[src/rtl/axis_unpack_arbiter_if.sv]
// ---------------------------------------------------------------------------
// axis_unpack_arbiter_if
// Bundles the wide AXIS source lanes and the single arbitrated output stream
// that feeds the downstream wide-to-narrow unpacker.
//
// Signals
//   s_tvalid / s_tready / s_tlast  NUM_PORTS   per-source handshake
//   s_tdata   NUM_PORTS*AXIS_BYTES*8  source i at [i*AXIS_BYTES*8 +: AXIS_BYTES*8]
//   m_tvalid / m_tready / m_tlast  1           output handshake
//   m_tdata   AXIS_BYTES*8                     output word
//   m_tid     ID_WIDTH                         source index of the output word
//
// Modports
//   master : the arbiter's view (drives s_tready and the m_* stream)
//   slave  : the surrounding sources and unpacker
// ---------------------------------------------------------------------------
interface axis_unpack_arbiter_if #(
    parameter int NUM_PORTS  = 4,
    parameter int AXIS_BYTES = 8,
    parameter int ID_WIDTH   = 2
);
    logic [NUM_PORTS-1:0]              s_tvalid;
    logic [NUM_PORTS-1:0]              s_tready;
    logic [NUM_PORTS-1:0]              s_tlast;
    logic [NUM_PORTS*AXIS_BYTES*8-1:0] s_tdata;

    logic                              m_tvalid;
    logic                              m_tready;
    logic                              m_tlast;
    logic [AXIS_BYTES*8-1:0]           m_tdata;
    logic [ID_WIDTH-1:0]               m_tid;

    modport master (
        input  s_tvalid, s_tlast, s_tdata, m_tready,
        output s_tready, m_tvalid, m_tlast, m_tdata, m_tid
    );

    modport slave (
        output s_tvalid, s_tlast, s_tdata, m_tready,
        input  s_tready, m_tvalid, m_tlast, m_tdata, m_tid
    );
endinterface

[src/rtl/axis_unpack_arbiter.sv]
// ---------------------------------------------------------------------------
// axis_unpack_arbiter
// Packet-level round-robin arbiter sharing one downstream wide-to-narrow
// unpacker among NUM_PORTS wide AXIS sources. A source is granted for a whole
// packet (locked until tlast); its words pass through one output register
// stage and are tagged with the source index on m_tid.
//
// Ports
//   clk          clock, rising edge
//   sresetn      synchronous reset, active-low
//   port_enable  per-source grant enable (0 = never newly granted)
//   bus          axis_unpack_arbiter_if.master: source lanes and output stream
//   busy         1 while a packet is locked
// ---------------------------------------------------------------------------
module axis_unpack_arbiter #(
    parameter int NUM_PORTS  = 4,
    parameter int AXIS_BYTES = 8,
    parameter int ID_WIDTH   = 2
) (
    input  logic                   clk,
    input  logic                   sresetn,
    input  logic [NUM_PORTS-1:0]   port_enable,
    axis_unpack_arbiter_if.master  bus,
    output logic                   busy
);
    localparam int DATA_WIDTH = AXIS_BYTES * 8;
    localparam int PTR_WIDTH  = (NUM_PORTS > 1) ? $clog2(NUM_PORTS) : 1;
    localparam logic [PTR_WIDTH-1:0] LAST_PORT = PTR_WIDTH'(NUM_PORTS - 1);

    typedef enum logic {
        IDLE   = 1'b0,
        LOCKED = 1'b1
    } state_t;

    state_t                 state;
    logic [PTR_WIDTH-1:0]   ptr;
    logic [PTR_WIDTH-1:0]   sel;
    logic [PTR_WIDTH-1:0]   winner;
    logic                   found;
    logic [NUM_PORTS-1:0]   candidates;
    logic [NUM_PORTS-1:0]   ready;
    logic                   load;
    logic [DATA_WIDTH-1:0]  words [NUM_PORTS];

    // Split the flat source bus into one word per port for clean selection.
    for (genvar i = 0; i < NUM_PORTS; i++) begin : g_words
        assign words[i] = bus.s_tdata[i*DATA_WIDTH +: DATA_WIDTH];
    end

    assign candidates = bus.s_tvalid & port_enable;

    // Round-robin search starting at ptr and wrapping; the first candidate
    // encountered wins.
    always_comb begin
        int idx;
        winner = '0;
        found  = 1'b0;
        idx    = 0;
        for (int k = 0; k < NUM_PORTS; k++) begin
            idx = int'(ptr) + k;
            if (idx >= NUM_PORTS) begin
                idx = idx - NUM_PORTS;
            end
            if (!found && candidates[PTR_WIDTH'(idx)]) begin
                found  = 1'b1;
                winner = PTR_WIDTH'(idx);
            end
        end
    end

    // Only the locked source sees ready, and only when the output register
    // is empty or draining this cycle. Held low throughout reset.
    always_comb begin
        ready = '0;
        if (sresetn && state == LOCKED) begin
            ready[sel] = !bus.m_tvalid || bus.m_tready;
        end
    end

    assign bus.s_tready = ready;
    assign load         = bus.s_tvalid[sel] && ready[sel];
    assign busy         = sresetn && (state == LOCKED);

    // Grant FSM plus output register. A load takes priority over a drain so
    // back-to-back words sustain one word per clock.
    always_ff @(posedge clk) begin
        if (!sresetn) begin
            state        <= IDLE;
            ptr          <= '0;
            sel          <= '0;
            bus.m_tvalid <= 1'b0;
            bus.m_tlast  <= 1'b0;
            bus.m_tdata  <= '0;
            bus.m_tid    <= '0;
        end else begin
            if (load) begin
                bus.m_tdata  <= words[sel];
                bus.m_tlast  <= bus.s_tlast[sel];
                bus.m_tid    <= ID_WIDTH'(sel);
                bus.m_tvalid <= 1'b1;
            end else if (bus.m_tready) begin
                bus.m_tvalid <= 1'b0;
            end

            case (state)
                IDLE: begin
                    if (found) begin
                        sel   <= winner;
                        state <= LOCKED;
                    end
                end
                LOCKED: begin
                    if (load && bus.s_tlast[sel]) begin
                        state <= IDLE;
                        ptr   <= (sel == LAST_PORT) ? '0 : sel + 1'b1;
                    end
                end
                default: state <= IDLE;
            endcase
        end
    end
endmodule

[src/flat_wrapper.sv]
// flat-port wrapper written by rule: the top's interface ports become plain ports
module axis_unpack_arbiter_flat 
#(
    parameter int NUM_PORTS  = 4,
    parameter int AXIS_BYTES = 8,
    parameter int ID_WIDTH   = 2
)
  (clk, sresetn, port_enable, busy, bus_s_tvalid, bus_s_tlast, bus_s_tdata, bus_m_tready, bus_s_tready, bus_m_tvalid, bus_m_tlast, bus_m_tdata, bus_m_tid);
  axis_unpack_arbiter_if #(.NUM_PORTS(NUM_PORTS), .AXIS_BYTES(AXIS_BYTES), .ID_WIDTH(ID_WIDTH)) bus_i ();
  input  logic clk;
  input  logic sresetn;
  input  logic [NUM_PORTS-1:0] port_enable;
  output logic busy;
  input wire logic [$bits(bus_i.s_tvalid)-1:0] bus_s_tvalid;
  input wire logic [$bits(bus_i.s_tlast)-1:0] bus_s_tlast;
  input wire logic [$bits(bus_i.s_tdata)-1:0] bus_s_tdata;
  input wire logic [$bits(bus_i.m_tready)-1:0] bus_m_tready;
  output wire logic [$bits(bus_i.s_tready)-1:0] bus_s_tready;
  output wire logic [$bits(bus_i.m_tvalid)-1:0] bus_m_tvalid;
  output wire logic [$bits(bus_i.m_tlast)-1:0] bus_m_tlast;
  output wire logic [$bits(bus_i.m_tdata)-1:0] bus_m_tdata;
  output wire logic [$bits(bus_i.m_tid)-1:0] bus_m_tid;
  assign bus_i.s_tvalid = bus_s_tvalid;
  assign bus_i.s_tlast = bus_s_tlast;
  assign bus_i.s_tdata = bus_s_tdata;
  assign bus_i.m_tready = bus_m_tready;
  assign bus_s_tready = bus_i.s_tready;
  assign bus_m_tvalid = bus_i.m_tvalid;
  assign bus_m_tlast = bus_i.m_tlast;
  assign bus_m_tdata = bus_i.m_tdata;
  assign bus_m_tid = bus_i.m_tid;
  axis_unpack_arbiter #(.NUM_PORTS(NUM_PORTS), .AXIS_BYTES(AXIS_BYTES), .ID_WIDTH(ID_WIDTH)) u_core (.clk(clk), .sresetn(sresetn), .port_enable(port_enable), .bus(bus_i), .busy(busy));
endmodule
[config.mk]
export PLATFORM = ihp-sg13g2
export DESIGN_NAME = axis_unpack_arbiter_flat
export DESIGN_NICKNAME = d
export VERILOG_FILES = /design/src/rtl/axis_unpack_arbiter_if.sv /design/src/rtl/axis_unpack_arbiter.sv /design/src/flat_wrapper.sv
export SDC_FILE = /design/constraint.sdc
export NUM_CORES = 1
export LEC_CHECK = 0
export BUFFER_PORTS_ARGS = -buffer_cell sg13g2_buf_2
export CORE_MARGIN = 30
export CORE_UTILIZATION = 41
export DETAILED_ROUTE_END_ITERATION = 12
export GPL_TIMING_DRIVEN = 0
export HOLD_SLACK_MARGIN = 0.15
export PLACE_DENSITY_LB_ADDON = 0.05
export RECOVER_POWER = 100
export SLEW_MARGIN = 15
export SYNTH_ARGS = -nofsm -noshare
export SYNTH_HDL_FRONTEND = slang
export SYNTH_SLANG_ARGS = --single-unit
[constraint.sdc]
create_clock -name clk -period 1.1 [get_ports clk]
set_clock_uncertainty 0.2 [all_clocks]
set_input_delay 0.22 -clock clk [delete_from_list [all_inputs] [get_ports clk]]
set_output_delay 0.22 -clock clk [all_outputs]
set_load 0.02 [all_outputs]
==> results of run 1 <==
## routing by layer
| layer | part of all wire, % | GRT usage, % | vias up |
|---|---|---|---|
| Metal1 | - | - | 3282 |
| Metal2 | 48 | 33.50 | 4103 |
| Metal3 | 36 | 18.27 | 927 |
| Metal4 | 16 | 1.181 | 19 |
| Metal5 | 0.20 | 0 | - |
## stage by stage
stage          setup slack [ps]  TNS [ps]
2_1_floorplan            -99.52     -6530
3_3_place_gp             -224.1    -14240
3_5_place_dp              -1068    -68170
4_1_cts                  -455.0    -26140
5_1_grt                  -546.0    -33800
6_report                 -496.2    -30920
## synth_stat cells (all sizes together)
cell | count | area [um^2]
nand2 | 139 | 1009
dfrbpq | 73 | 3576
o21ai | 71 | 644.1
mux4 | 65 | 2477
buf | 41 | 587.9
nand3 | 6 | 54.43
nand3b | 6 | 76.20
inv | 5 | 27.22
a22oi | 4 | 43.39
nor2 | 4 | 29.03
and2 | 3 | 27.22
a21o | 2 | 25.40
a21oi | 2 | 18.14
and3 | 2 | 25.40
nand2b | 2 | 18.14
nor2b | 2 | 18.14
nor3 | 2 | 18.14
or2 | 2 | 18.14
and4 | 1 | 14.52
mux2 | 1 | 18.14
tiehi | 1 | 7.258
xor2 | 1 | 14.52
## area by class of cell
cell class	count	area [um^2]
Buffer	37	785.6
Clock buffer	17	749.3
Clock inverter	7	38.10
Fill cell	343	939.9
Inverter	5	27.22
Multi-Input combinational cell	315	4634
Sequential cell	73	3580
Tie cell	73	529.8
Timing Repair Buffer	731	9607
## worst paths after layout
kind                                       start                                  end  slack (ps)
min                               bus_s_tlast[0]           u_core.ptr[0]$_SDFFE_PN0P_          80
max                   u_core.sel[0]$_SDFFE_PN0P_     u_core.bus.m_tvalid$_SDFFE_PN0P_        -500
min reg2reg  u_core.bus.m_tdata[31]$_SDFFE_PN0P_  u_core.bus.m_tdata[31]$_SDFFE_PN0P_         130
max reg2reg           u_core.sel[0]$_SDFFE_PN0P_     u_core.bus.m_tvalid$_SDFFE_PN0P_        -500
## registers in the layout, indices dropped and copies added (netlist names)
signal               cells
u_core.bus.m_tdata      64
u_core.bus.m_tid         2
u_core.ptr               2
u_core.sel               2
u_core.bus.m_tlast       1
u_core.bus.m_tvalid      1
u_core.state             1
## logic make-up (layout without fill, tap and decap cells)
group / Yosys count / after routing / share of synthesized area, %
simple gates: 169 / 169 / 14.96
compound gates: 79 / 79 / 8.358
flops: 73 / 73 / 40.88
mux: 66 / 66 / 28.52
buf+inv: 46 / 797 / 7.032
other cells: 1 / 73 / 0.08297
xor+xnor: 1 / 1 / 0.1659
## power breakdown
group / internal [mW] / switching (mW)
Sequential: 3.93 / 0.103
Clock: 2.20 / 1.08
Combinational: 1.96 / 1.30
## worst max-delay path: stages (launching register included)
cell	delay [ps]
dfrbpq_2	220
buf_16	90
mux4_1	230
and4_1	110
buf_8	110
buf_16	80
buf_16	90
buf_1	90
buf_8	80
o21ai_1	120
inv_1	80
## repair_timing
item | in CTS | in global routing
endpoints found under the setup margin | 78 | 78
endpoints found under the hold margin | 71 | 69
hold buffers | 189 | 130
resized for setup | 131 | 15
pin swaps | 65 | 7
setup buffers | 41 | 7
==> impl_metrics.ini, run 1 <==
[placed_design]
numPortBuffers = 342
hpwl_mm = 27.92
post_dp_cell_area_mm2 = 0.01268
place_congestion = 0.6455
dp_cells = 887

[clock_network]
clock_sinks = 73
clock_path_buffers = 2
clkLatencyLatePin_ps = 300
cts_tree = built
cts_made_buffers = 17
cts.reportedPaths.clkPinSlew_ps = 30
htreeDepth = 4
clk_root_buffer_cell = buf_8

[timing]
slew-limit-headroom_pct = 87.59
fmax_ghz = 0.6265
fin_crit_sh_pct = 145.1
min_period_ps = 1596
hold_ws_ps = 84.20
tightest_slew_ps = 311.2
hold_viol = 0
drv_fanout = 1
setup_ws_ps = -496.2
setup_viol = 79
slew_viol_final = 0
rsz0062_at_grt = true

[final_layout]
instances_no_fill = 1258
mostFrequentLayoutCells = dlygate4sd3_1 (315), buf_2 (300), nand2_1 (123)
fin_nets = 1524
drive_above_1_share_pct = 31.32
area_delta_synth_final_pct = 128.1
stdcell_area_mm2 = 0.01995
utilization_pct = 95.50
antennaDiodeCount = 0
final_common_cell = dlygate4sd3_1

[floorplan]
die_y_um = 206.1
start_util_pct = 41.87
num_rows = 38
pin_count = 344
nWellTaps = 0
fp.dieArea_mm2 = 0.04246
core-area_mm2 = 0.02089
dieWidth_um = 206.1

[critical_path]
critPathKind = register to register
cp-start-kind = register
cp.required_ps = 1080
path_max_fanout = 8
crit_arrival_ps = 1580
reg2reg_depth = 10
critPathCaptureType = register

[min_path]
holdPathStages = 5
min_path_type = input pin to register

[global_routing]
grt_pass1_vias = 6689
grt_max_degree = 17
track_usage_pct = 12.79
grt_overflow = 0
antenna_found_initial = 0
grt_pass1_wl_mm = 57.93

[synth]
ys_ff_latch = 73
avgSynthCellArea_um2 = 20.11
ys_seq_area_share_pct = 40.88
synthDistinctLibCells = 26
syn_inst = 435
yosysWarnings = 1
syn-cell-area_mm2 = 0.008747

[power]
leakage_nw = 376.0
ir_drop_v = 0.007894
total_power_mw = 10.57
power_density_mw_per_mm2 = 529.8

[status]
status = finished, violations left
violations = max-fanout violations, negative setup slack

[detailed_routing]
drt_iter0_markers = 1125
wl_mm = 58.03
antenna_left = 0
dr_wl_metal3_mm = 20.81
drc = 0
dr_wl_metal4_mm = 9.379
wl_per_cell_um = 46.13
via_per_inst = 6.622
vias = 8331
wl_metal2_mm = 27.72
drt-pass1-iter-count = 5

[run]
cap_violations = 0
(Power assumes the default switching activity.)
==> run 2, diff against run 1 <==
--- a/config.mk
+++ b/config.mk
@@ -7,7 +7,7 @@
 export LEC_CHECK = 0
 export BUFFER_PORTS_ARGS = -buffer_cell sg13g2_buf_2
 export CORE_MARGIN = 30
-export CORE_UTILIZATION = 41
+export CORE_UTILIZATION = 49
 export DETAILED_ROUTE_END_ITERATION = 12
 export GPL_TIMING_DRIVEN = 0
 export HOLD_SLACK_MARGIN = 0.15
==> constraint.sdc (replaced) <==
create_clock -name clk -period 2 [get_ports clk]
set_clock_uncertainty 0.2 [all_clocks]
set_input_delay 0.4 -clock clk [delete_from_list [all_inputs] [get_ports clk]]
set_output_delay 0.4 -clock clk [all_outputs]
set_load 0.02 [all_outputs]
==> run 2 against run 1 <==
Against the previous run:
- via count down 36%
- total power down 59%
- the run ends with max-fanout violations unresolved
- sequential power down 46%
- largest power group unchanged
- die area down 12%
==> impl_metrics.ini, run 2 (synthesis gave the netlist of run 1 again) <==
[power]
power_density_mw_per_mm2 = 309.3
ir_drop_v = 0.006700
switching_share_pct = 21.25
p_int_mw = 3.422
combPwrFrac_pct = 25.8
pwr-share-clk_pct = 23.7
p_seq_share_pct = 50.5
p_sw_mw = 0.9235
leakage_nw = 338.8

[floorplan]
fp.dieArea_mm2 = 0.03748
start_util_pct = 49.73
dieWidth_um = 193.6
die_y_um = 193.6
pin_count = 344
core-area_mm2 = 0.01759
num_rows = 35
nWellTaps = 0

[final_layout]
mostFrequentLayoutCells = buf_2 (279), nand2_1 (139), buf_1 (128)
fin_nets = 1249
utilization_pct = 79.88
largest_reg_flops = 64
fill_cells = 739
multiInputGateArea_mm2 = 0.004556
area_delta_synth_final_pct = 60.63
top_register = u_core.bus.m_tdata
stdcell_area_mm2 = 0.01405
seqCellArea_mm2 = 0.003576
drive_above_1_share_pct = 31.74
final_common_cell = buf_2
antennaDiodeCount = 0

[critical_path]
cp-start-kind = register
critical-path-slowest-cell = dfrbpq_1
cp.required_ps = 1400
critPathCaptureType = output port
critPathKind = register to output port
crit_chain = buf_8 > buf_8 > buf_4 > buf_2 > buf_4 > and3_1 > buf_2
crit_arrival_ps = 1330
critical-path-max-stage-delay_ps = 190
path_max_fanout = 8

[global_routing]
grt_pass1_wl_mm = 45.17
antenna_found_initial = 0
grt_pass1_vias = 5690
track_usage_pct = 11.29
grt_max_degree = 17
grt_overflow = 0

[detailed_routing]
dr_wl_metal4_mm = 1.023
wl_per_cell_um = 33.13
dr_wl_metal3_mm = 14.53
wl_mm = 32.57
drt_iter0_markers = 348
via_per_inst = 5.409
drc = 0
vias = 5317
drt-pass1-iter-count = 5
top_layer = Metal4
antenna_left = 0
wl_metal2_mm = 17.01

[placed_design]
hpwl_mm = 27.11
post_dp_cell_area_mm2 = 0.01264
numPortBuffers = 342
place_congestion = 0.6236

[timing]
slew-limit-headroom_pct = 83.97
slew_viol_final = 0
fin_crit_sh_pct = 96.29
rsz0062_at_grt = false
drv_fanout = 1
setup_viol = 0
fmax_ghz = 0.5193
min_period_ps = 1926
hold_viol = 0
hold_ws_ps = 170.9
tightest_slew_ps = 401.9

[clock_network]
clock_sinks = 73
htreeDepth = 4
clk_root_buffer_cell = buf_4
clock_path_buffers = 2
cts_tree = built
clkLatencyLatePin_ps = 330
cts_made_buffers = 17
cts.reportedPaths.clkPinSlew_ps = 30

[status]
status = finished, violations left
violations = max-fanout violations

[min_path]
min_path_type = input pin to register

[run]
cap_violations = 0
[run 2: cell types whose count changed in the layout (fill, tap and decap cells not counted), sizes merged]
cell	delta
buf	-28
dlygate4sd2	-3
dlygate4sd3	-244
[run 2: routing by layer]
layer	vias up	track usage [%]
Metal5	-	0
Metal4	0	0.2519
Metal3	144	17.68
Metal2	2445	28.42
Metal1	2728	-
[run 2: critical path, delay by kind of cell (launching register included)]
kind          cells  cell delay (ps)
flops             1              190
buf+inv           6              650
simple gates      1              140
[run 2: final timing paths]
path                                    from                                   to  slack, ps  cells past startpoint
min                             bus_m_tready     u_core.bus.m_tvalid$_SDFFE_PN0P_        170                      4
max reg2reg       u_core.sel[0]$_SDFFE_PN0P_  u_core.bus.m_tdata[25]$_SDFFE_PN0P_        160                     10
max               u_core.sel[1]$_SDFFE_PN0P_                      bus_s_tready[3]         70                      7
min reg2reg  u_core.bus.m_tlast$_SDFFE_PN0P_      u_core.bus.m_tlast$_SDFFE_PN0P_        170                      3
[run 2: repair_timing]
item	CTS	global route
setup buffers	1	0
pin swaps	1	1
hold buffers	71	0
gates resized for setup	11	3
hold endpoints to repair	67	0
endpoints found under the setup margin	44	13
[run 2: metrics by stage]
| stage | setup slack [ps] | std cells | total power, mW | setup TNS [ps] |
|---|---|---|---|---|
| after floorplan | 482.3 | 507 | 2.799 | 0 |
| after global placement | 316.2 | 849 | 3.163 | 0 |
| after detailed placement | -142.9 | 886 | 3.213 | -4321 |
| after CTS | 15.03 | 982 | 4.378 | 0 |
| after global routing | 14.89 | 983 | 4.490 | 0 |
| final | 74.26 | 983 | 4.346 | 0 |
[run 2: power groups by stage]
stage / Sequential (mW) / Clock [mW] / Combinational, mW
CTS: 2.19 / 1.03 / 1.15
detailed placement: 2.22 / 0 / 0.990
floorplan: 2.29 / 0 / 0.512
global route: 2.21 / 1.09 / 1.19
finish: 2.20 / 1.03 / 1.12
global placement: 2.22 / 0 / 0.945
[run 2: layout make-up]
| class | count | area share, % |
|---|---|---|
| buffer | 41 | 3.345 |
| clock buffer | 17 | 2.789 |
| clock inverter | 7 | 0.2712 |
| inverter | 5 | 0.1937 |
| multi-input combinational | 315 | 32.43 |
| sequential | 73 | 25.45 |
| tie | 73 | 3.771 |
| timing repair buffer | 452 | 31.75 |
==> run 3, diff against run 2 <==
--- a/config.mk
+++ b/config.mk
@@ -13,6 +13,7 @@
 export HOLD_SLACK_MARGIN = 0.15
 export PLACE_DENSITY_LB_ADDON = 0.05
 export RECOVER_POWER = 100
+export SETUP_SLACK_MARGIN = 0.3
 export SLEW_MARGIN = 15
 export SYNTH_ARGS = -nofsm -noshare
 export SYNTH_HDL_FRONTEND = slang
==> run 3 against run 2 <==
Against the previous run:
- the flow still finishes with violations (max-fanout violations)
- combinational power increased by 7%
- cell area increased by 3.3%
- first-iteration DRC count increased by 12%
- cell count increased by 2.5%
- die area unchanged
- global-route usage increased by 0.21 points
- clock power about the same
- flip-flop and latch count unchanged
- sequential share of layout area decreased by 0.82 points
- core utilization increased by 2.7 points
- critical endpoint is now bus_s_tready[0]
- largest power group unchanged
==> impl_metrics.ini, run 3 (synthesis gave the netlist of run 1 again) <==
[status]
status = finished, violations left
violations = max-fanout violations

[floorplan]
num_rows = 35
dieWidth_um = 193.6
die_y_um = 193.6
core-area_mm2 = 0.01759
nWellTaps = 0
pin_count = 344
fp.dieArea_mm2 = 0.03748
start_util_pct = 49.73

[clock_network]
clk_root_buffer_cell = buf_4
clkLatencyLatePin_ps = 330
clock_sinks = 73
clock_path_buffers = 2
cts_tree = built
cts_made_buffers = 17
htreeDepth = 4
cts.reportedPaths.clkPinSlew_ps = 30

[detailed_routing]
drc = 0
wl_mm = 33.36
dr_wl_metal4_mm = 1.375
vias = 5511
drt-pass1-iter-count = 5
drt_iter0_markers = 391
wl_per_cell_um = 33.10
dr_wl_metal3_mm = 14.78
via_per_inst = 5.467
wl_metal2_mm = 17.17
antenna_left = 0

[final_layout]
final_common_cell = buf_2
largest_reg_flops = 64
drive_above_1_share_pct = 32.34
mostFrequentLayoutCells = buf_2 (284), buf_1 (141), nand2_1 (138)
fin_nets = 1274
top_register = u_core.bus.m_tdata
area_delta_synth_final_pct = 66.00
fill_cells = 694
antennaDiodeCount = 0

[global_routing]
grt_overflow = 0
grt_pass1_wl_mm = 46.16
track_usage_pct = 11.51
grt_max_degree = 17
antenna_found_initial = 0
grt_pass1_vias = 5819

[timing]
rsz0062_at_grt = true
slew_viol_final = 0
drv_fanout = 1
min_period_ps = 1853
setup_viol = 0
slew-limit-headroom_pct = 83.85
tightest_slew_ps = 404.9
hold_viol = 0
fin_crit_sh_pct = 92.63
fmax_ghz = 0.5398
setup_ws_ps = 147.4

[critical_path]
path_buf_inv = 6
cp-start-kind = register
crit_family = buffers and inverters
cp.required_ps = 1400
crit_arrival_ps = 1250
critical-path-slowest-cell = dfrbpq_1
critical-path-max-stage-delay_ps = 180
critPathCaptureType = output port
crit_chain = buf_8 > buf_16 > buf_16 > buf_16 > nor3_2 > buf_1 > nor2b_2 > buf_1
path_max_fanout = 6
critPathKind = register to output port
crit_top_cell = buf_16

[placed_design]
numPortBuffers = 342
place_congestion = 0.6236
dpl_worst_slack_ps = -142.9
hpwl_mm = 27.11

[power]
combPwrFrac_pct = 27.1
p_sw_mw = 0.9370
p_seq_share_pct = 49.8
switching_share_pct = 21.23
p_int_mw = 3.476
leakage_nw = 322.9
power_density_mw_per_mm2 = 304.0
pwr-share-clk_pct = 23.1
ir_drop_v = 0.006240
total_power_mw = 4.414

[min_path]
min_path_type = input pin to register

[run]
cap_violations = 0
[run 3: cell types whose count changed in the layout (fill, tap and decap cells not counted), sizes merged]
cell  previous run  this run
buf            439       464
[run 3: metal layers]
layer | share of wire (%) | GRT usage, %
Metal2 | 51 | 28.70
Metal4 | 4.1 | 0.2878
Metal5 | 0.11 | 0
Metal3 | 44 | 18.20
[run 3: path summary, 6_finish.rpt]
| kind | endpoint | cells after the start | slack [ps] | from |
|---|---|---|---|---|
| worst min-delay path | u_core.bus.m_tvalid$_SDFFE_PN0P_ | 4 | 170 | bus_m_tready |
| worst max register to register | u_core.bus.m_tdata[42]$_SDFFE_PN0P_ | 9 | 150 | u_core.sel[1]$_SDFFE_PN0P_ |
| worst min register to register | u_core.bus.m_tlast$_SDFFE_PN0P_ | 3 | 180 | u_core.bus.m_tlast$_SDFFE_PN0P_ |
| worst max-delay path | bus_s_tready[0] | 8 | 150 | u_core.sel[0]$_SDFFE_PN0P_ |
[run 3: repair_timing]
item,CTS,global route
gates resized for setup,41,27
pin swaps,2,9
setup buffers,22,4
hold endpoints to repair,67,0
hold buffers,71,0
setup endpoints to repair,68,50
cloned,0,0
[run 3: cell type report]
cell class | count | area (um^2) | share of cell area [%]
plain buffers | 41 | 529.8 | 3.649
clock buffers | 17 | 391.9 | 2.699
clock inverters | 7 | 38.10 | 0.2624
inverters | 5 | 27.22 | 0.1874
multi-input cells | 315 | 4563 | 31.43
flip-flops and latches | 73 | 3576 | 24.63
tie cells | 73 | 529.8 | 3.649
repair buffers | 477 | 4864 | 33.50
[run 3: power by group through the flow]
stage | Sequential [mW] | Combinational [mW] | Clock [mW]
after floorplan | 2.29 | 0.512 | 0
after global placement | 2.22 | 0.945 | 0
after detailed placement | 2.22 | 0.990 | 0
after CTS | 2.19 | 1.22 | 1.03
after global routing | 2.21 | 1.27 | 1.10
final | 2.20 | 1.20 | 1.02
[run 3: tightest hold or removal path, cell delays in order]
cell,delay (ps)
buf_2,60
nor2b_1,60
o21ai_1,110
inv_1,40
[run 3: metrics by stage]
step / instances / TNS (ps) / util [%] / area, um^2 / hold slack, ps
after global routing: 1008 / 0 / 82.55 / 14520 / 162.8
after CTS: 1003 / 0 / 83.62 / 14710 / 159.6
final: 1008 / 0 / 82.55 / 14520 / 173.3
after floorplan: 507 / 0 / - / 9270 / 92.14
after global placement: 849 / 0 / 70.34 / 12370 / 80.70
after detailed placement: 886 / -4321 / 71.86 / 12640 / 84.06
